`config.mk`:
```
export PLATFORM = ihp-sg13g2
export DESIGN_NAME = bomb_countdown
export DESIGN_NICKNAME = d
export VERILOG_FILES = /design/src/rtl/bomb_countdown.sv
export SDC_FILE = /design/constraint.sdc
export NUM_CORES = 1
export LEC_CHECK = 0
export ABC_CLOCK_PERIOD_IN_PS = 2400
export BUFFER_PORTS_ARGS = -buffer_cell sg13g2_buf_4
export CAP_MARGIN = 20
export CELL_PAD_IN_SITES_DETAIL_PLACEMENT = 1
export CELL_PAD_IN_SITES_GLOBAL_PLACEMENT = 2
export CORE_MARGIN = 25
export CORE_UTILIZATION = 39
export DETAILED_ROUTE_END_ITERATION = 6
export GPL_ROUTABILITY_DRIVEN = 1
export PLACE_DENSITY = 0.8
export SKIP_LAST_GASP = 1
export SLEW_MARGIN = 15
export SYNTH_ARGS = -nofsm -noshare
export SYNTH_HDL_FRONTEND = slang
export SYNTH_SLANG_ARGS = --single-unit
```
`constraint.sdc`:
```
create_clock -name clk -period 2.4 [get_ports clk]
set_input_delay 0.12 -clock clk [delete_from_list [all_inputs] [get_ports clk]]
set_output_delay 0.12 -clock clk [all_outputs]
set_load 0.02 [all_outputs]
```
`src/rtl/bomb_countdown.sv`:
```
// Purpose : game countdown timer. Counts START_SECS down to 0 in whole seconds,
//           freezes while paused, subtracts a penalty per wrong wire, flags expiry.
// Latency : time_left, sec_tick and state update on the edge after the input;
//           the mm:ss digits follow time_left one cycle later.
// Backpressure: none. start, penalty and pause are accepted every cycle.
// Ports   : clk/reset (sync, active-high); start/penalty are 1-cycle pulses;
//           pause is a level. time_left is binary seconds; min_bcd/sec_tens/sec_ones
//           are BCD digits; sec_tick pulses on each 1-second decrement;
//           running/warn/expired are status decodes.
module bomb_countdown #(
  parameter int unsigned CLK_HZ       = 100_000_000,
  parameter int unsigned START_SECS   = 120,
  parameter int unsigned PENALTY_SECS = 10,
  parameter int unsigned WARN_SECS    = 10
) (
  input  logic       clk,
  input  logic       reset,
  input  logic       start,
  input  logic       pause,
  input  logic       penalty,
  output logic [9:0] time_left,
  output logic [3:0] min_bcd,
  output logic [3:0] sec_tens,
  output logic [3:0] sec_ones,
  output logic       sec_tick,
  output logic       running,
  output logic       warn,
  output logic       expired
);

  localparam int unsigned PRE_W = (CLK_HZ > 1) ? $clog2(CLK_HZ) : 1;

  localparam logic [PRE_W-1:0] PRE_MAX  = PRE_W'(CLK_HZ - 1);
  localparam logic [9:0]       START_TL = 10'(START_SECS);
  localparam logic [10:0]      PEN_11   = 11'(PENALTY_SECS);
  localparam logic [9:0]       WARN_TL  = 10'(WARN_SECS);

  typedef enum logic [1:0] {
    S_IDLE    = 2'd0,
    S_RUN     = 2'd1,
    S_PAUSED  = 2'd2,
    S_EXPIRED = 2'd3
  } state_t;

  state_t           state_q, state_d;
  logic [PRE_W-1:0] pre_q, pre_d;
  logic [9:0]       time_left_q, time_left_d;
  logic             sec_tick_q, sec_tick_d;
  logic [11:0]      digits_q, digits_d;

  // Working values for the countdown update.
  logic        advance;
  logic        wrap;
  logic [10:0] sub_amt;
  logic [10:0] diff;

  // Binary seconds (0..599) to {minutes, seconds tens, seconds ones} in BCD.
  // Threshold compares unroll into a small comparator ladder, no divider.
  function automatic logic [11:0] to_bcd(input logic [9:0] v);
    logic [3:0] m;
    logic [3:0] t;
    logic [9:0] r;
    logic [9:0] o;
    m = 4'd0;
    r = v;
    for (int i = 1; i <= 9; i++) begin
      if (v >= 10'(60 * i)) begin
        m = 4'(i);
        r = v - 10'(60 * i);
      end
    end
    t = 4'd0;
    o = r;
    for (int i = 1; i <= 5; i++) begin
      if (r >= 10'(10 * i)) begin
        t = 4'(i);
        o = r - 10'(10 * i);
      end
    end
    return {m, t, o[3:0]};
  endfunction

  // State register and datapath flops.
  always_ff @(posedge clk) begin
    if (reset) begin
      state_q     <= S_IDLE;
      pre_q       <= '0;
      time_left_q <= '0;
      sec_tick_q  <= 1'b0;
      digits_q    <= '0;
    end else begin
      state_q     <= state_d;
      pre_q       <= pre_d;
      time_left_q <= time_left_d;
      sec_tick_q  <= sec_tick_d;
      digits_q    <= digits_d;
    end
  end

  // Next state and countdown arithmetic.
  always_comb begin
    state_d     = state_q;
    pre_d       = pre_q;
    time_left_d = time_left_q;
    sec_tick_d  = 1'b0;
    advance     = 1'b0;
    wrap        = 1'b0;
    sub_amt     = '0;
    diff        = '0;
    digits_d    = to_bcd(time_left_q);

    if (start) begin
      // start wins over everything else, including a same-cycle penalty.
      time_left_d = START_TL;
      pre_d       = '0;
      state_d     = pause ? S_PAUSED : S_RUN;
    end else begin
      case (state_q)
        S_RUN, S_PAUSED: begin
          // The prescaler only moves in RUN with pause low; the cycle that
          // enters PAUSED and the cycle that leaves it both hold it.
          advance = (state_q == S_RUN) && !pause;
          wrap    = advance && (pre_q == PRE_MAX);
          if (advance) begin
            pre_d = wrap ? '0 : pre_q + PRE_W'(1);
          end
          sec_tick_d = wrap;

          // 11-bit subtract: bit 10 set means the result went below zero.
          sub_amt     = (penalty ? PEN_11 : 11'd0) + (wrap ? 11'd1 : 11'd0);
          diff        = {1'b0, time_left_q} - sub_amt;
          time_left_d = diff[10] ? 10'd0 : diff[9:0];

          if (state_q == S_RUN && pause) begin
            state_d = S_PAUSED;
          end else if (state_q == S_PAUSED && !pause) begin
            state_d = S_RUN;
          end

          if (time_left_d == 10'd0) begin
            state_d = S_EXPIRED;
            pre_d   = '0;
          end
        end
        default: begin
          // IDLE and EXPIRED wait for start; penalty and pause are ignored.
        end
      endcase
    end
  end

  // Status decode from registered state.
  always_comb begin
    time_left = time_left_q;
    sec_tick  = sec_tick_q;
    min_bcd   = digits_q[11:8];
    sec_tens  = digits_q[7:4];
    sec_ones  = digits_q[3:0];
    running   = (state_q == S_RUN);
    expired   = (state_q == S_EXPIRED);
    warn      = ((state_q == S_RUN) || (state_q == S_PAUSED)) &&
                (time_left_q != 10'd0) && (time_left_q <= WARN_TL);
  end

endmodule
```
`ihp-sg13g2_excerpts/config.mk`:
```
# Excerpt of ihp-sg13g2/config.mk
# A value set with ?= is a default, which the design's own settings replace.
export DONT_USE_CELLS += \
sg13g2_lgcp_1 \
sg13g2_sighold \
sg13g2_slgcp_1 \
sg13g2_dfrbp_2
export IO_PLACER_V ?= Metal2
export IO_PLACER_H ?= Metal3
export CORE_MARGIN ?= 17.5
export PLACE_DENSITY ?= 0.65
export MIN_ROUTING_LAYER    ?= Metal2
export MAX_ROUTING_LAYER    ?= Metal5
```
`ihp-sg13g2_excerpts/tech.lef`:
```
# Excerpt of ihp-sg13g2/lef/sg13g2_tech.lef
LAYER Metal1
  TYPE ROUTING ;
  DIRECTION HORIZONTAL ;
  PITCH 0.42 ;
  WIDTH 0.16 ;
END Metal1
LAYER Metal2
  TYPE ROUTING ;
  DIRECTION VERTICAL ;
  PITCH 0.48 ;
  WIDTH 0.20 ;
END Metal2
LAYER Metal3
  TYPE ROUTING ;
  DIRECTION HORIZONTAL ;
  PITCH 0.42 ;
  WIDTH 0.20 ;
END Metal3
LAYER Metal4
  TYPE ROUTING ;
  DIRECTION VERTICAL ;
  PITCH 0.48 ;
  WIDTH 0.20 ;
END Metal4
LAYER Metal5
  TYPE ROUTING ;
  DIRECTION HORIZONTAL ;
  PITCH 0.42 ;
  WIDTH 0.20 ;
END Metal5
# Excerpt of ihp-sg13g2/lef/sg13g2_stdcell.lef
SITE CoreSite
  CLASS CORE ;
  SIZE 0.48 BY 3.78 ;
END CoreSite
```
`ihp-sg13g2_excerpts/setRC.tcl`:
```
# Excerpt of ihp-sg13g2/setRC.tcl
# Resistance in kohm and capacitance in pF, per um of wire. Final timing uses extracted values instead.
set_layer_rc -layer Metal2 -resistance 2.53519E-03 -capacitance 1.69121E-04
set_layer_rc -layer Metal3 -resistance 1.54329E-03 -capacitance 1.82832E-04
set_layer_rc -layer Metal4 -resistance 6.31424E-04 -capacitance 1.66454E-04
set_layer_rc -layer Metal5 -resistance 6.84051E-04 -capacitance 8.57431E-05
set_wire_rc -signal -resistance 2.07259E-03 -capacitance 1.73072E-04
set_wire_rc -clock -resistance 2.48603E-03 -capacitance 1.44812E-04
```
`ihp-sg13g2_excerpts/cells.lib`:
```
/* Parts of the Liberty data used for synthesis and timing (excerpt, values as in the source).
   Cells: for some kinds of gate, the type with the most total area after synthesis of run 1. It
   also covers part of the worst setup path after layout of run 1. Delay tables are given for some
   arcs of that path. Of an arc's conditions, only those that set its delay on the path are kept.
   Further tables are examples, with their first few index points only. Other cells, attributes and
   tables are omitted. */
/* ihp-sg13g2/lib/sg13g2_stdcell_typ_1p20V_25C.lib */
library (sg13g2_stdcell_typ_1p20V_25C) {
  delay_model : table_lookup;
  capacitive_load_unit (1,pf);
  leakage_power_unit : "1pW";
  time_unit : "1ns";
  voltage_unit : "1V";
  input_threshold_pct_fall : 50;
  input_threshold_pct_rise : 50;
  nom_temperature : 25;
  nom_voltage : 1.2;
  output_threshold_pct_fall : 50;
  output_threshold_pct_rise : 50;
  slew_lower_threshold_pct_fall : 20;
  slew_lower_threshold_pct_rise : 20;
  slew_upper_threshold_pct_fall : 80;
  slew_upper_threshold_pct_rise : 80;
  operating_conditions (sg13g2_stdcell_typ_1p20V_25C) {
    process : 1;
    temperature : 25;
    voltage : 1.2;
  }
  lu_table_template (TIMING_DELAY_7x7ds1) {
    variable_1 : input_net_transition;
    variable_2 : total_output_net_capacitance;
  }
  power_lut_template (passive_POWER_7x1ds1) {
    variable_1 : input_transition_time;
  }
  cell (sg13g2_a21o_1) {
    area : 12.7008;
    pin (X) {
      direction : "output";
      function : "((A1*A2)+B1)";
      timing () {
        related_pin : "A1";
        timing_sense : positive_unate;
        timing_type : combinational;
        when : "!B1";
        cell_rise (TIMING_DELAY_7x7ds1) {
          index_1 ("0.0186, 0.0966, 0.174, 0.3294, 0.6408, 1.263, 2.5074");
          index_2 ("0.001, 0.0234, 0.039, 0.0648, 0.108, 0.18, 0.3");
          values ( \
            "0.0807687, 0.15146, 0.195473, 0.267231, 0.386899, 0.586296, 0.918436", \
            "0.116643, 0.187459, 0.231451, 0.303439, 0.423359, 0.623019, 0.954578", \
            "0.142067, 0.214006, 0.258032, 0.330026, 0.450148, 0.649615, 0.981533", \
            "0.179515, 0.252822, 0.297045, 0.368987, 0.488854, 0.688005, 1.02054", \
            "0.23237, 0.310828, 0.354629, 0.426105, 0.545922, 0.745166, 1.07728", \
            "0.304206, 0.395567, 0.439475, 0.510596, 0.629839, 0.829268, 1.1608", \
            "0.396364, 0.507762, 0.554141, 0.625639, 0.74573, 0.944857, 1.27636" \
          );
        }
      }
    }
    pin (A1) {
      direction : "input";
      capacitance : 0.00271758;
    }
    pin (A2) {
      direction : "input";
      capacitance : 0.00280734;
    }
    pin (B1) {
      direction : "input";
      capacitance : 0.00263163;
    }
  }
  cell (sg13g2_a21oi_1) {
    area : 9.072;
    cell_leakage_power : 114.477;
    pin (Y) {
      direction : "output";
      function : "!((A1*A2)+B1)";
    }
    pin (A1) {
      direction : "input";
      capacitance : 0.00301392;
    }
    pin (A2) {
      direction : "input";
      capacitance : 0.00304949;
    }
    pin (B1) {
      direction : "input";
      capacitance : 0.00287829;
    }
  }
  cell (sg13g2_dfrbpq_1) {
    area : 48.9888;
    cell_leakage_power : 510.516;
    pin (Q) {
      direction : "output";
      function : "IQ";
      timing () {
        related_pin : "CLK";
        timing_sense : non_unate;
        timing_type : rising_edge;
        cell_fall (TIMING_DELAY_7x7ds1) {
          index_1 ("0.0186, 0.0966, 0.174, 0.3294, 0.6408, 1.263, 2.5074");
          index_2 ("0.001, 0.0234, 0.039, 0.0648, 0.108, 0.18, 0.3");
          values ( \
            "0.154285, 0.209118, 0.243731, 0.300859, 0.396453, 0.555453, 0.820278", \
            "0.191894, 0.246853, 0.281603, 0.338701, 0.434144, 0.593605, 0.857955", \
            "0.217177, 0.272107, 0.306819, 0.363899, 0.459339, 0.618299, 0.883161", \
            "0.253708, 0.308658, 0.343414, 0.400468, 0.495945, 0.654813, 0.919667", \
            "0.304544, 0.359502, 0.394272, 0.451322, 0.546755, 0.705678, 0.97054", \
            "0.373717, 0.428682, 0.463415, 0.520528, 0.615938, 0.774976, 1.03977", \
            "0.460282, 0.51517, 0.549932, 0.607023, 0.702482, 0.861511, 1.12629" \
          );
        }
      }
    }
    pin (CLK) {
      direction : "input";
      capacitance : 0.00276968;
      internal_power () {
        rise_power (passive_POWER_7x1ds1) {
          index_1 ("0.0186, 0.0966, 0.174");
          values ( \
            "0.0110468, 0.0106605, 0.0106869" \
          );
        }
      }
    }
    pin (D) {
      direction : "input";
      capacitance : 0.00141962;
    }
    pin (RESET_B) {
      direction : "input";
      capacitance : 0.00508666;
    }
    ff (IQ,IQN) {
      clear : "RESET_B'";
      clocked_on : "CLK";
      next_state : "D";
    }
  }
  cell (sg13g2_nor2_1) {
    area : 7.2576;
    cell_leakage_power : 82.9235;
    pin (Y) {
      direction : "output";
      function : "!(A+B)";
      timing () {
        related_pin : "A";
        timing_sense : negative_unate;
        timing_type : combinational;
        cell_rise (TIMING_DELAY_7x7ds1) {
          index_1 ("0.0186, 0.0966, 0.174, 0.3294, 0.6408, 1.263, 2.5074");
          index_2 ("0.001, 0.0234, 0.039, 0.0648, 0.108, 0.18, 0.3");
          values ( \
            "0.0419479, 0.172917, 0.262696, 0.410879, 0.65908, 1.07259, 1.76256", \
            "0.0656106, 0.20404, 0.294121, 0.442904, 0.691418, 1.10509, 1.79543", \
            "0.078468, 0.231196, 0.322426, 0.471306, 0.720053, 1.13415, 1.82326", \
            "0.0942048, 0.278964, 0.376611, 0.528871, 0.778382, 1.19248, 1.88214", \
            "0.113173, 0.354733, 0.468592, 0.635964, 0.89528, 1.31255, 2.0027", \
            "0.138483, 0.462657, 0.607311, 0.806095, 1.09842, 1.54006, 2.23976", \
            "0.171975, 0.607649, 0.801928, 1.06065, 1.41535, 1.92632, 2.68189" \
          );
        }
      }
    }
    pin (A) {
      direction : "input";
      capacitance : 0.00304068;
    }
    pin (B) {
      direction : "input";
      capacitance : 0.00291906;
    }
  }
}
```
Word-level counts from Yosys, hierarchy flattened
Cells that the tools add are included.

word-level totals
  input port bits = 5
  word-level logic and storage cells = 109
  register bits = 52
  output and inout bits = 26

cells by class
  eq/ne operators = 4
  order comparisons = 15
  bitwise operators = 1
  muxes and demuxes = 42
  $add $sub $neg = 17
  reductions and logical operators = 21

operators with widths
  kind                      number
  $mux W10                  10
  $mux W27                  3
  $mux W4                   14
  $ge A10 B9 Y1 const B     4
  $sub A10 B9 Y10 const B   4
  $ge A10 B6 Y1 const B     3
  $add A27 B1 Y27 const B   1
  $eq A27 B27 Y1 const B    1
  $ge A10 B5 Y1 const B     2
  $ge A10 B8 Y1 const B     2
  $sub A10 B8 Y10 const B   2
  $mux W7                   2
  $mux W2                   6
  $mux W3                   4
  $sub A4 B4 Y4 const B     3
  $sub A10 B5 Y11           1
  $ge A10 B10 Y1 const B    1
  $ge A10 B4 Y1 const B     1
  $ge A10 B7 Y1 const B     1
  $le A10 B4 Y1 const B     1
  $logic_not A10 Y1         1
  $reduce_bool A10 Y1       1
  $sub A10 B10 Y10 const B  1
  $sub A10 B6 Y10 const B   1
  17 further kinds          30

Depth between registers and ports, before layout
Gate-level depths: netlist of run 1.

  depth after elaboration = 16
  depth in mapped cells = 15
  mapped depth without buffers = 9

Least setup slack after synthesis of run 1
OpenSTA, ideal clock, no wires.

  kind = reg2reg
  start point = reg pre_q[16]
  end point = reg pre_q[20]
  slack = 416 ps
  arrival = 1,858 ps
  period minus slack after synthesis = 1,984 ps
  stages on the path, launching flop included = 14
  path buffers = 4
  cells stage by stage = dfrbpq_1 > and4_1 > buf_4 > nand3_1 > nor4_2 > a21oi_1 > a21o_1 > a221oi_1 > buf_4 > a21oi_2 > buf_8 > buf_8 > a22oi_1 > a21oi_1

on the way
  word-level cells in the longest chain between the ends = 9
  elaborated cells on any way between the ends = 13

RTL lines
  item                          RTL line  RTL
  from (decl)                   46        logic [PRE_W-1:0] pre_q, pre_d;
  from (signal assigned)        93        pre_q <= pre_d;
  $eq A27 B27 Y1                123       wrap = advance && (pre_q == PRE_MAX);
  $logic_and A1 B1 Y1           123
  $mux W1                       130       sub_amt = (penalty ? PEN_11 : 11'd0) + (wrap ? 11'd1 : 11'd0);
  $add A4 B1 Y5                 130
  $sub A10 B5 Y11               131       diff = {1'b0, time_left_q} - sub_amt;
  $mux W10                      132       time_left_d = diff[10] ? 10'd0 : diff[9:0];
  $logic_not A10 Y1             140       if (time_left_d == 10'd0) begin
  $reduce_bool A2 Y1 (no line)  -
  $reduce_and A2 Y1 (no line)   -

Parallel ways exist; a longest one is shown, timed or not. The select of a mux whose other input is x is not followed.
A chain may end at the register's enable or synchronous reset.

Worst setup path in the final report of run 1
  start point = reg time_left_q[7], in the netlist time_left[7]
  end point = reg digits_q[1]

on the way
  word-level cells in the longest chain between the ends = 16
  elaborated cells on any way between the ends = 42

RTL lines
  item                                                     RTL line  RTL
  from (decl)                                              47        logic [9:0] time_left_q, time_left_d;
  from (signal assigned)                                   94        time_left_q <= time_left_d;
  $sub A10 B6 Y10 / $ge A10 B6 Y1 (equally long branches)  69, 67
  $mux W10 (8 in series)                                   67        if (v >= 10'(60 * i)) begin
  $mux W10 *                                               67
  $ge A10 B4 Y1 / $sub A4 B4 Y4 (equally long branches)    75, 77
  $mux W4 (4 in series)                                    75        if (r >= 10'(10 * i)) begin
  $mux W4 *                                                75
  to (signal assigned)                                     96        digits_q <= digits_d;
  to (decl)                                                49        logic [11:0] digits_q, digits_d;

Mark *: on every way between the ends. The rest lies on a longest branch, timed or not.

Cells and area after synthesis of run 1, for the excerpt's cell types
cells by type
  cell              number  total area (um^2)
  dfrbpq_1          51      2,498.4
  a21oi_1           70      635.0
  nor2_1            69      500.8
  a21o_1            15      190.5
  other types (31)  407     3,942.0
  all cells         612     7,766.8

Slew, load and delay along the final worst setup path of run 1
With extracted wires. A load is pins plus wire; the timer also models wire resistance, so a delay can differ from the table's value at that load.

start of the path
  kind = reg2reg
  clock arrival at the launching flip-flop = 0.1804 ns

arc by arc
  cell      arc       edge in and out  wire delay to the input (ns)  input slew (ns)  load capacitance (pF)  cell delay (ns)  output arrival (ns)
  dfrbpq_1  CLK -> Q  rise -> fall     0.0000                        0.0310           0.0356                 0.2416           0.4220
  buf_1     A -> X    fall -> fall     0.0011                        0.1144           0.0281                 0.1573           0.5804
  nor3_1    B -> Y    fall -> rise     0.0001                        0.0935           0.0070                 0.1493           0.7298
  buf_1     A -> X    rise -> rise     0.0000                        0.1273           0.0467                 0.2224           0.9523
  a21o_1    A1 -> X   rise -> rise     0.0006                        0.1952           0.0051                 0.1604           1.1133
  mux2_1    A0 -> X   rise -> rise     0.0000                        0.0398           0.0088                 0.1113           1.2247
  a221oi_1  A2 -> Y   rise -> fall     0.0001                        0.0534           0.0049                 0.0877           1.3125
  nor2_1    A -> Y    fall -> rise     0.0000                        0.0796           0.0418                 0.3025           1.6150
  buf_1     A -> X    rise -> rise     0.0017                        0.3524           0.0352                 0.2389           1.8556
  xor2_1    A -> X    rise -> rise     0.0003                        0.1503           0.0046                 0.1476           2.0034
  a22oi_1   B2 -> Y   rise -> fall     0.0000                        0.0749           0.0093                 0.0919           2.0954
  a221oi_1  A2 -> Y   fall -> rise     0.0001                        0.0861           0.0039                 0.1711           2.2665

end of the path
  arrival = 2.2666 ns
  required time = 2.4373 ns
  slack = 0.1707 ns

==> results.md, run 1 <==
- Number of synthesized register bits: slightly above 50
- Worst path most repeated cell: buf_1
- Worst Skew: 3.28 ps
- Reg2reg start: time_left[7]
- Worst Tran Pin Value: between 400 and 500 ps
- Crit path to: digits_q[1]
- Final ANT Viol Nets: 0
- Setup CP Type: reg -> reg
- Cell Rows: 36
- Arr. time, crit path: ~2300 ps
- Most used DFF post-synth: dfrbpq_1
- I/O pins: 31
- Vias per Instance: approximately 6.5
- CP max-delay cell: nor2_1
- Slowest stage delay, CP: around 300 ps
- TritonCTS clock tree: built
- Register area share after synthesis: 0.322
- H-tree depth: 3
- Via Count: 4678
- P per Cell Area: around 230 nW/um^2
- Largest net degree at the start of global routing: 9
- Period Utilization, post-route: 0.929
- Antenna violations before repair: 0
- Placed Area: between 8000 and 9000 um^2
- Final WL: 19100 um
- DRC: 0
- DP Wirelength: between 15000 and 20000 um
- VDD IR-drop max: just over 3 mV
- Initial Util: 0.406
- Proportion of layout cells with a drive suffix above 1: 0.0717
- Reg2reg setup slack: about 170 ps
- Die ar.: approximately 37000 um^2
- Grt total ovfl: 0
- Crit path cell chain: buf_1, nor3_1, buf_1, a21o_1, mux2_1, a221oi_1, nor2_1, buf_1, xor2_1, a22oi_1, a221oi_1
- TNS Setup: 0 ps
- Pleak: 596 nW
- Clock latency at the later pin of the worst-skew pair: approximately 180 ps
- Mapped Avg Cell Area: around 13 um^2
- Required time worst endpoint: around 2400 ps
- CP Depth: 11
- Worst path bufs/invs: 3
- Startpoint class of the critical path: register
- Clock Path Buffers: 2
- Fmax: 449 MHz
- Reg area: between 2000 and 2500 um^2
- Final setup margin: ~170 ps
- Setup Viol. Count Final: 0
- CORE AREA: 19100 um^2
- CTS Sinks: roughly 50
- Worst-path clk slew: approximately 30 ps
- R2R depth: 11
- Tap cells: 0
- Nets: about 730
- Worst slew margin: 0.832
- Setup crit start: time_left[7]
- Die outline width: 191 um
- Die Ht: roughly 190 um
- Post-Synthesis Cells: roughly 610
- Final period demand of the worst path: about 2200 ps
- Max-Cap Viols: 0
- GRT Total Usage: 0.0719
- CP max FO: 8
- Synth warn: 1
- Fin. max-slew vios: 0
- Capture point of the worst reg-to-reg path: digits_q[1]
- Most frequent cells in the layout: 70 x a21oi_1, 70 x buf_1, 69 x nor2_1, 51 x dfrbpq_1, 51 x tiehi
- Fill count: approximately 1500
- Root buf cell: buf_8
- Synth cell types: 35
- DP Worst Slack: 150 ps
- DRT iter0 DRCs: around 340
- IO buf count: 29
- First-pass iteration count of the detailed router: 5
- Final hold vios: 0
- Num CTS Buffers: 9
- Area of the multi-input gates: 4590 um^2
- Max-fanout violation count: 0
- Status: complete, no violations
- Gpl congestion: about 0.49
- Wire length per cell: 26.3 um
- Crit end category: register
- Unrepaired setup endpoints after global routing: false
- First-pass GRT wire length: a little over 30000 um
- Post-Layout Inst Area: 8890 um^2
- CP delay by family, top: buffers and inverters
- Post-synthesis instance area: roughly 7800 um^2
- Layout area overhead: 14.4%
- Via count of the first global-routing pass: around 4700
- ANT cells: 0
- Class of the worst hold path: in -> reg
-- timing repair --
item                       CTS  global route
setup endpoints to repair    0            28
hold buffers                 0             0
setup buffers                0             2
resized for setup            0             2
-- cell families (layout without fill, tap and decap cells) --
group / count (synthesis) / after routing / share of synthesized area
other: 2 / 52 / 0.00187
XOR/XNOR: 8 / 8 / 0.0150
flip-flops: 51 / 51 / 0.322
multiplexers: 5 / 5 / 0.0117
AND/OR/NAND/NOR: 283 / 283 / 0.329
buffers and inverters: 86 / 149 / 0.0864
AO/OA/AOI/OAI: 177 / 177 / 0.235
-- sequential cells by signal, summed over array words and instances, names as in the netlist --
| signal | cells |
|---|---|
| digits_q | 11 |
| pre_q | 27 |
| sec_tick | 1 |
| state_q | 2 |
| time_left | 10 |
-- synthesized netlist by cell type, types with 3 or more instances --
cell type | number | area [um^2]
a21oi_1 | 70 | 635
nor2_1 | 69 | 501
dfrbpq_1 | 51 | 2500
o21ai_1 | 50 | 454
nand2_1 | 48 | 348
buf_1 | 45 | 327
nor3_1 | 31 | 281
and2_1 | 28 | 254
inv_1 | 27 | 147
nand3_1 | 26 | 236
a221oi_1 | 23 | 334
a22oi_1 | 18 | 195
a21o_1 | 15 | 191
nand4_1 | 13 | 142
or2_1 | 13 | 118
and4_1 | 11 | 160
and3_1 | 9 | 114
nor2b_1 | 8 | 72.6
buf_2 | 6 | 54.4
nand2b_1 | 6 | 54.4
nand3b_1 | 6 | 76.2
buf_4 | 5 | 72.6
mux2_1 | 5 | 90.7
nor4_1 | 5 | 54.4
xnor2_1 | 5 | 72.6
or4_1 | 4 | 58.1
buf_8 | 3 | 70.8
or3_1 | 3 | 38.1
xor2_1 | 3 | 43.5
-- area by class of cell --
| class | count | area share |
|---|---|---|
| multi-input cells | 473 | 0.516 |
| flip-flops and latches | 51 | 0.281 |
| repair buffers | 108 | 0.117 |
| tie cells | 52 | 0.0425 |
| clock buffers | 9 | 0.0239 |
| inverters | 27 | 0.0165 |
| clock inverters | 5 | 0.00306 |
-- routing by layer --
metal / share of wire / track usage / wire [um]
Metal2: 0.58 / 0.200 / 11000
Metal3: 0.39 / 0.0980 / 7530
Metal4: 0.030 / 0.00122 / 571
Metal5: 0 / 0 / 0
-- worst min-delay path by stage --
stage | from | end | slack, ps | cells past startpoint
5_1_grt | pause | state_q[0] | 100 | 2
3_5_place_dp | pre_q[7] | pre_q[7] | 300 | 2
4_1_cts | pause | state_q[0] | 100 | 2
3_3_place_gp | pause | state_q[0] | 290 | 2
2_1_floorplan | pause | state_q[0] | 200 | 1
6_report | pause | state_q[0] | 120 | 2
-- metrics by stage --
step,util,instances,total power [mW],hold WS (ps)
after floorplan,-,662,1.46,201
after global placement,0.451,709,1.57,290
after detailed placement,0.451,709,1.57,303
after CTS,0.463,723,2.10,96.7
after global routing,0.464,725,2.18,102
final,0.464,725,2.08,115
-- where the power goes --
group | internal [mW] | switching, mW
Combinational | 0.138 | 0.234
Sequential | 1.18 | 0.0137
Clock | 0.283 | 0.234
Note: power is estimated with default switching activity, not from simulation.
==> run 2, diff against run 1 <==
MAX_ROUTING_LAYER = Metal4   (was not set)
==> run 2 against run 1 <==
Design area is essentially flat. Non-clock buffer count is the same. Die area did not move. Via count rose by 0.21%.
==> results.md, run 2 (same netlist as run 1, synthesis figures left out) <==
- Required time worst endpoint: 2450 ps (about the same)
- CP max FO: 7 (-1)
- TNS Setup: 0 ps (unchanged)
- Status: complete, no violations
- Metal4 WL: 710 um (+24%)
- Worst-path clk slew: 30 ps (about the same)
- Die ar.: 36500 um^2 (unchanged)
- Root buf cell: buf_8
- Final WL: 19000 um (-0.46%)
- Nets: 727 (unchanged)
- Clock latency at the later pin of the worst-skew pair: 180 ps (about the same)
- Worst slew margin: 0.838 (+0.00532)
- Unrepaired setup endpoints after global routing: false
- Max-fanout violation count: 0 (unchanged)
- Wire length per cell: 26.2 um (-0.46%)
- Max reg flops: 27 (unchanged)
- DRC: 0 (unchanged)
- Via Count: 4688 (+0.21%)
- Final period demand of the worst path: 2190 ps (-43.1 ps)
- Crit path cell chain: and4_1, nand3_1, nor4_2, buf_2, buf_1, mux2_1, nor2_1, a221oi_1, buf_2, a21oi_2, buf_1, nand4_1, a21oi_1
- Antenna violations before repair: 0 (unchanged)
- VDD IR-drop max: 3.09 mV (-0.89%)
- Gpl congestion: 0.603 (+23%)
- Initial Util: 0.406 (unchanged)
- CTS Sinks: 51 (unchanged)
- Pleak: 596 nW (about the same)
- Proportion of layout cells with a drive suffix above 1: 0.0731 (+0.00138)
- IO buf count: 29 (unchanged)
- Layout area overhead: 14.5% (about the same)
- Largest Register: pre_q
- TritonCTS clock tree: built
- Grt total ovfl: 0 (unchanged)
- Die Ht: 191 um (unchanged)
- ANT cells: 0 (unchanged)
- Reg area: 2500 um^2 (unchanged)
- CORE AREA: 19100 um^2 (unchanged)
- First-pass iteration count of the detailed router: 5 (unchanged)
- Setup Viol. Count Final: 0 (unchanged)
- Setup CP Type: reg -> reg
- Final ANT Viol Nets: 0 (unchanged)
- H-tree depth: 3 (unchanged)
- Fin. max-slew vios: 0 (unchanged)
- DP Worst Slack: 150 ps (unchanged)
- Die outline width: 191 um (unchanged)
- Worst Tran Pin Value: 407 ps (-13.4 ps)
- Fill count: 1459 (-0.068%)
- Class of the worst hold path: in -> reg
- Fmax: 457 MHz (+2.0%)
- Vias per Instance: 6.47 (+0.21%)
- Tap cells: 0 (unchanged)
- Most frequent cells in the layout: 70 x a21oi_1, 70 x buf_1, 68 x nor2_1, 51 x dfrbpq_1, 51 x tiehi
- Final hold vios: 0 (unchanged)
- Worst Skew: 3.10 ps (-0.182 ps)
- Metal3 Routed Length: 7520 um (about the same)
- DP Wirelength: 15200 um (unchanged)
- Hold_buf cts: 0 (unchanged)
- GRT Total Usage: 0.0996 (+0.0277)
- Metal2 wire length: 10800 um (-2.0%)
- CP max-delay cell: and4_1
- Final setup margin: 214 ps (+43.1 ps)
- Num CTS Buffers: 9 (unchanged)
- Area of the multi-input gates: 4590 um^2 (about the same)
- Arr. time, crit path: 2240 ps (-30 ps)
- Largest net degree at the start of global routing: 9 (unchanged)
- Via count of the first global-routing pass: 4704 (+0.30%)
- Crit end category: register
- First-pass GRT wire length: 30800 um (+0.28%)
- P per Cell Area: 234 nW/um^2 (-0.19%)
- Max-Cap Viols: 0 (unchanged)
- Period Utilization, post-route: 0.911 (-0.0179)
- I/O pins: 31 (unchanged)
- Cell Rows: 36 (unchanged)
- Clock Path Buffers: 2 (unchanged)
- Startpoint class of the critical path: register
- Slowest stage delay, CP: 270 ps (-30 ps)
- DRT iter0 DRCs: 298 (-13%)
==> run 2: changes by cell type in the layout (fill, tap and decap cells not counted) <==
cell / change
nor2_2: +1
nor2_1: -1
==> run 2: power breakdown <==
| group | switching [mW] | internal (mW) |
|---|---|---|
| logic | 0.234 | 0.138 |
| clock network | 0.231 | 0.283 |
| registers | 0.0138 | 1.18 |
==> run 2: metrics by stage <==
stage	hold WS [ps]	utilization	area [um^2]	instances	total power, mW
global route	102	0.465	8890	725	2.18
CTS	96.7	0.463	8870	723	2.10
global placement	290	0.451	8630	709	1.57
floorplan	201	-	8130	662	1.46
finish	116	0.465	8890	725	2.08
detailed placement	303	0.451	8630	709	1.57
==> run 2: what timing repair did <==
item / 4_1_cts / 5_1_grt
setup endpoints to repair: 0 / 29
resized for setup: 0 / 3
setup buffers: 0 / 2
==> run 2: area by class of cell <==
type,instances,area share
multi-input combinational,473,0.516
sequential,51,0.281
timing repair buffer,108,0.117
tie,52,0.0424
clock buffer,9,0.0239
inverter,27,0.0165
clock inverter,5,0.00306
==> run 2: final timing paths <==
check	start	end	slack, ps	cells past startpoint
min	pause	state_q[0]	120	2
max	pre_q[15]	pre_q[22]	210	13
max reg2reg	pre_q[15]	pre_q[22]	210	13
min reg2reg	pre_q[7]	pre_q[7]	310	2
==> run 2: layer usage <==
| metal | part of all wire | track usage |
|---|---|---|
| Metal2 | 0.57 | 0.200 |
| Metal3 | 0.40 | 0.0980 |
| Metal4 | 0.037 | 0.00122 |
| Metal5 | 0 | - |
==> run 2: critical path, delay by kind of cell, from the launching register on <==
kind                   cells  cell delay [ps]
AOI/OAI and AO/OA          3              280
DFF                        1              210
and+or+nand+nor            5              780
muxes                      1              200
buffers and inverters      4              580
==> run 3, diff against run 2 <==
--- a/config.mk
+++ b/config.mk
@@ -12,3 +12,3 @@
 export CELL_PAD_IN_SITES_GLOBAL_PLACEMENT = 2
-export CORE_MARGIN = 25
+export CORE_MARGIN = 20
 export CORE_UTILIZATION = 39
@@ -18,3 +18,2 @@
 export PLACE_DENSITY = 0.8
-export SKIP_LAST_GASP = 1
 export SLEW_MARGIN = 15
==> constraint.sdc (replaced) <==
create_clock -name clk -period 2.4 [get_ports clk]
set_input_delay 0.48 -clock clk [delete_from_list [all_inputs] [get_ports clk]]
set_output_delay 0.48 -clock clk [all_outputs]
set_load 0.02 [all_outputs]
==> run 3 against run 2 <==
Flip-flop and latch count unchanged. Clock power about the same. Routed wire length increased by 2.3%. Design area increased by 0.88%. Via count increased by 2.0%. First-iteration DRC count decreased by 4.7%. Final cell count increased by 2.2%. Count of clock-buffer cells in the layout unchanged.
==> results.md, run 3 (same netlist as run 1, synthesis figures left out) <==
- Reg2reg start: pre_q[0]
- Most frequent cells in the layout: 88 x buf_1, 70 x a21oi_1, 69 x nor2_1, 51 x dfrbpq_1, 51 x tiehi
- Capture point of the worst reg-to-reg path: pre_q[14]
- GRT Total Usage: 0.110 (+0.0103)
- Crit end category: register
- DRC: 0 (unchanged)
- Setup CP Type: reg -> reg
- DP Worst Slack: -3.46 ps (-153 ps)
- Area of the multi-input gates: 4580 um^2 (-0.12%)
- Largest net degree at the start of global routing: 9 (unchanged)
- DRT iter0 DRCs: 284 (-4.7%)
- Vias per Instance: 6.45 (-0.24%)
- Root buf cell: buf_8
- First-pass iteration count of the detailed router: 4 (-1)
- Final setup margin: 164 ps (-49.7 ps)
- Final WL: 19400 um (+2.3%)
- Required time worst endpoint: 2450 ps (about the same)
- Metal4 WL: 761 um (+7.2%)
- VDD IR-drop max: 2.90 mV (-6.0%)
- Class of the worst hold path: reg -> reg
- I/O pins: 31 (unchanged)
- Worst Tran Pin Value: 435 ps (+27.4 ps)
- Status: complete, no violations
- Initial Util: 0.406 (unchanged)
- DP Wirelength: 15400 um (+0.96%)
- CP delay by family, top: simple AND/OR/NAND/NOR gates
- Reg2reg setup slack: 160 ps (-50 ps)
- Cell Rows: 36 (unchanged)
- CORE AREA: 19100 um^2 (unchanged)
- Most common cell after layout, fill and taps aside: buf_1
- Fill count: 1483 (+1.6%)
- Via count of the first global-routing pass: 4764 (+1.3%)
- Wire length per cell: 26.2 um (+0.12%)
- Arr. time, crit path: 2280 ps (+40 ps)
- IO buf count: 29 (unchanged)
- Layout Utilization: 0.469 (+0.00408)
- Proportion of layout cells with a drive suffix above 1: 0.0675 (-0.00563)
- Tap cells: 0 (unchanged)
- TNS Setup: 0 ps (unchanged)
- Fmax: 447 MHz (-2.2%)
- Layout area overhead: 15.5%
- Final period demand of the worst path: 2240 ps (+49.7 ps)
- Pleak: 587 nW (-1.5%)
- Metal3 Routed Length: 7610 um (+1.2%)
- Crit path cell chain: and4_2, nand2_1, nor4_2, buf_2, buf_1, mux2_1, nor2_1, a221oi_1, buf_1, a21oi_2, buf_2, nand4_1, a21oi_1
- Hold endpoint: pre_q[7]
- Nets: 743 (+2.2%)
- Via Count: 4780 (+2.0%)
- Max-Cap Viols: 0 (unchanged)
- First-pass GRT wire length: 30900 um (+0.49%)
- Die Ht: 181 um (-5.2%)
- TritonCTS clock tree: built
- Die outline width: 181 um (-5.2%)
- Final ANT Viol Nets: 0 (unchanged)
- R2R depth: 13 (unchanged)
- Max reg flops: 27 (unchanged)
- Grt total ovfl: 0 (unchanged)
- Fin. max-slew vios: 0 (unchanged)
- H-tree depth: 3 (unchanged)
- Num CTS Buffers: 9 (unchanged)
- CTS Sinks: 51 (unchanged)
- Hold depth: 2 (unchanged)
- Final hold vios: 0 (unchanged)
- CP max FO: 8 (+1)
- Antenna violations before repair: 0 (unchanged)
- Period Utilization, post-route: 0.932 (+0.0207)
- Worst Skew: 6.17 ps (+3.08 ps)
- HP Start: pre_q[7]
- Setup Viol. Count Final: 0 (unchanged)
- Max-fanout violation count: 0 (unchanged)
- Clock latency at the later pin of the worst-skew pair: 180 ps (about the same)
- Metal2 wire length: 11100 um (+2.8%)
- Clock Path Buffers: 2 (unchanged)
- Slowest stage delay, CP: 250 ps (-20 ps)
- Largest Register: pre_q
- ANT cells: 0 (unchanged)
- Die ar.: 32800 um^2 (-10%)
- CP max-delay cell: and4_2
- Worst-path clk slew: 30 ps (about the same)
- Gpl congestion: 0.613 (+1.7%)
- Startpoint class of the critical path: register
- Worst slew margin: 0.827 (-0.0109)
- Reg area: 2500 um^2 (unchanged)
- Worst path bufs/invs: 4 (unchanged)
- P per Cell Area: 232 nW/um^2 (-0.75%)
## run 3: cell types whose count changed in the layout (fill, tap and decap cells not counted), sizes merged
| cell | delta |
|---|---|
| buf | +16 |
## run 3: layout make-up
cell class              instances  share of cell area
flip-flops and latches         51               0.279
repair buffers                124               0.125
clock inverters                 5             0.00303
clock buffers                   9              0.0237
inverters                      27              0.0164
multi-input cells             473               0.511
tie cells                      52              0.0421
## run 3: layer usage
layer,GRT usage,up-vias,share of wire
Metal5,-,-,0
Metal4,0,0,0.039
Metal3,0.110,124,0.39
Metal2,0.220,2243,0.57
Metal1,-,2413,-
## run 3: where the power goes
group | switching [mW] | internal [mW]
Clock | 0.230 | 0.283
Sequential | 0.0133 | 1.18
Combinational | 0.237 | 0.139
## run 3: repair_timing
item                                   4_1_cts  5_1_grt
setup buffers                                0       12
setup endpoints to repair                    0       30
gates resized for setup                      0        4
hold buffers                                 0        0
endpoints found under the hold margin        0        0
## run 3: worst max-delay path by stage
stage,cells after the start,slack (ps),start,end
2_1_floorplan,12,350,pause,pre_q[20]
3_3_place_gp,12,70,pause,pre_q[17]
3_5_place_dp,12,-3,pause,pre_q[10]
4_1_cts,11,30,pre_q[20],pre_q[10]
5_1_grt,13,-20,pre_q[0],pre_q[14]
6_report,13,160,pre_q[0],pre_q[14]
## run 3: worst min-delay path, delay by kind of cell, from the launching register on
family | cells | cell delay [ps]
flip-flops | 1 | 190
AO/OA/AOI/OAI | 1 | 60
AND/OR/NAND/NOR | 1 | 40
## run 3: per-stage QoR
stage	power, mW	instances	hold slack [ps]	area, um^2
floorplan	1.46	662	282	8130
global placement	1.56	715	303	8630
detailed placement	1.57	715	316	8630
CTS	2.10	729	326	8870
global route	2.18	741	350	8970
finish	2.08	741	323	8970
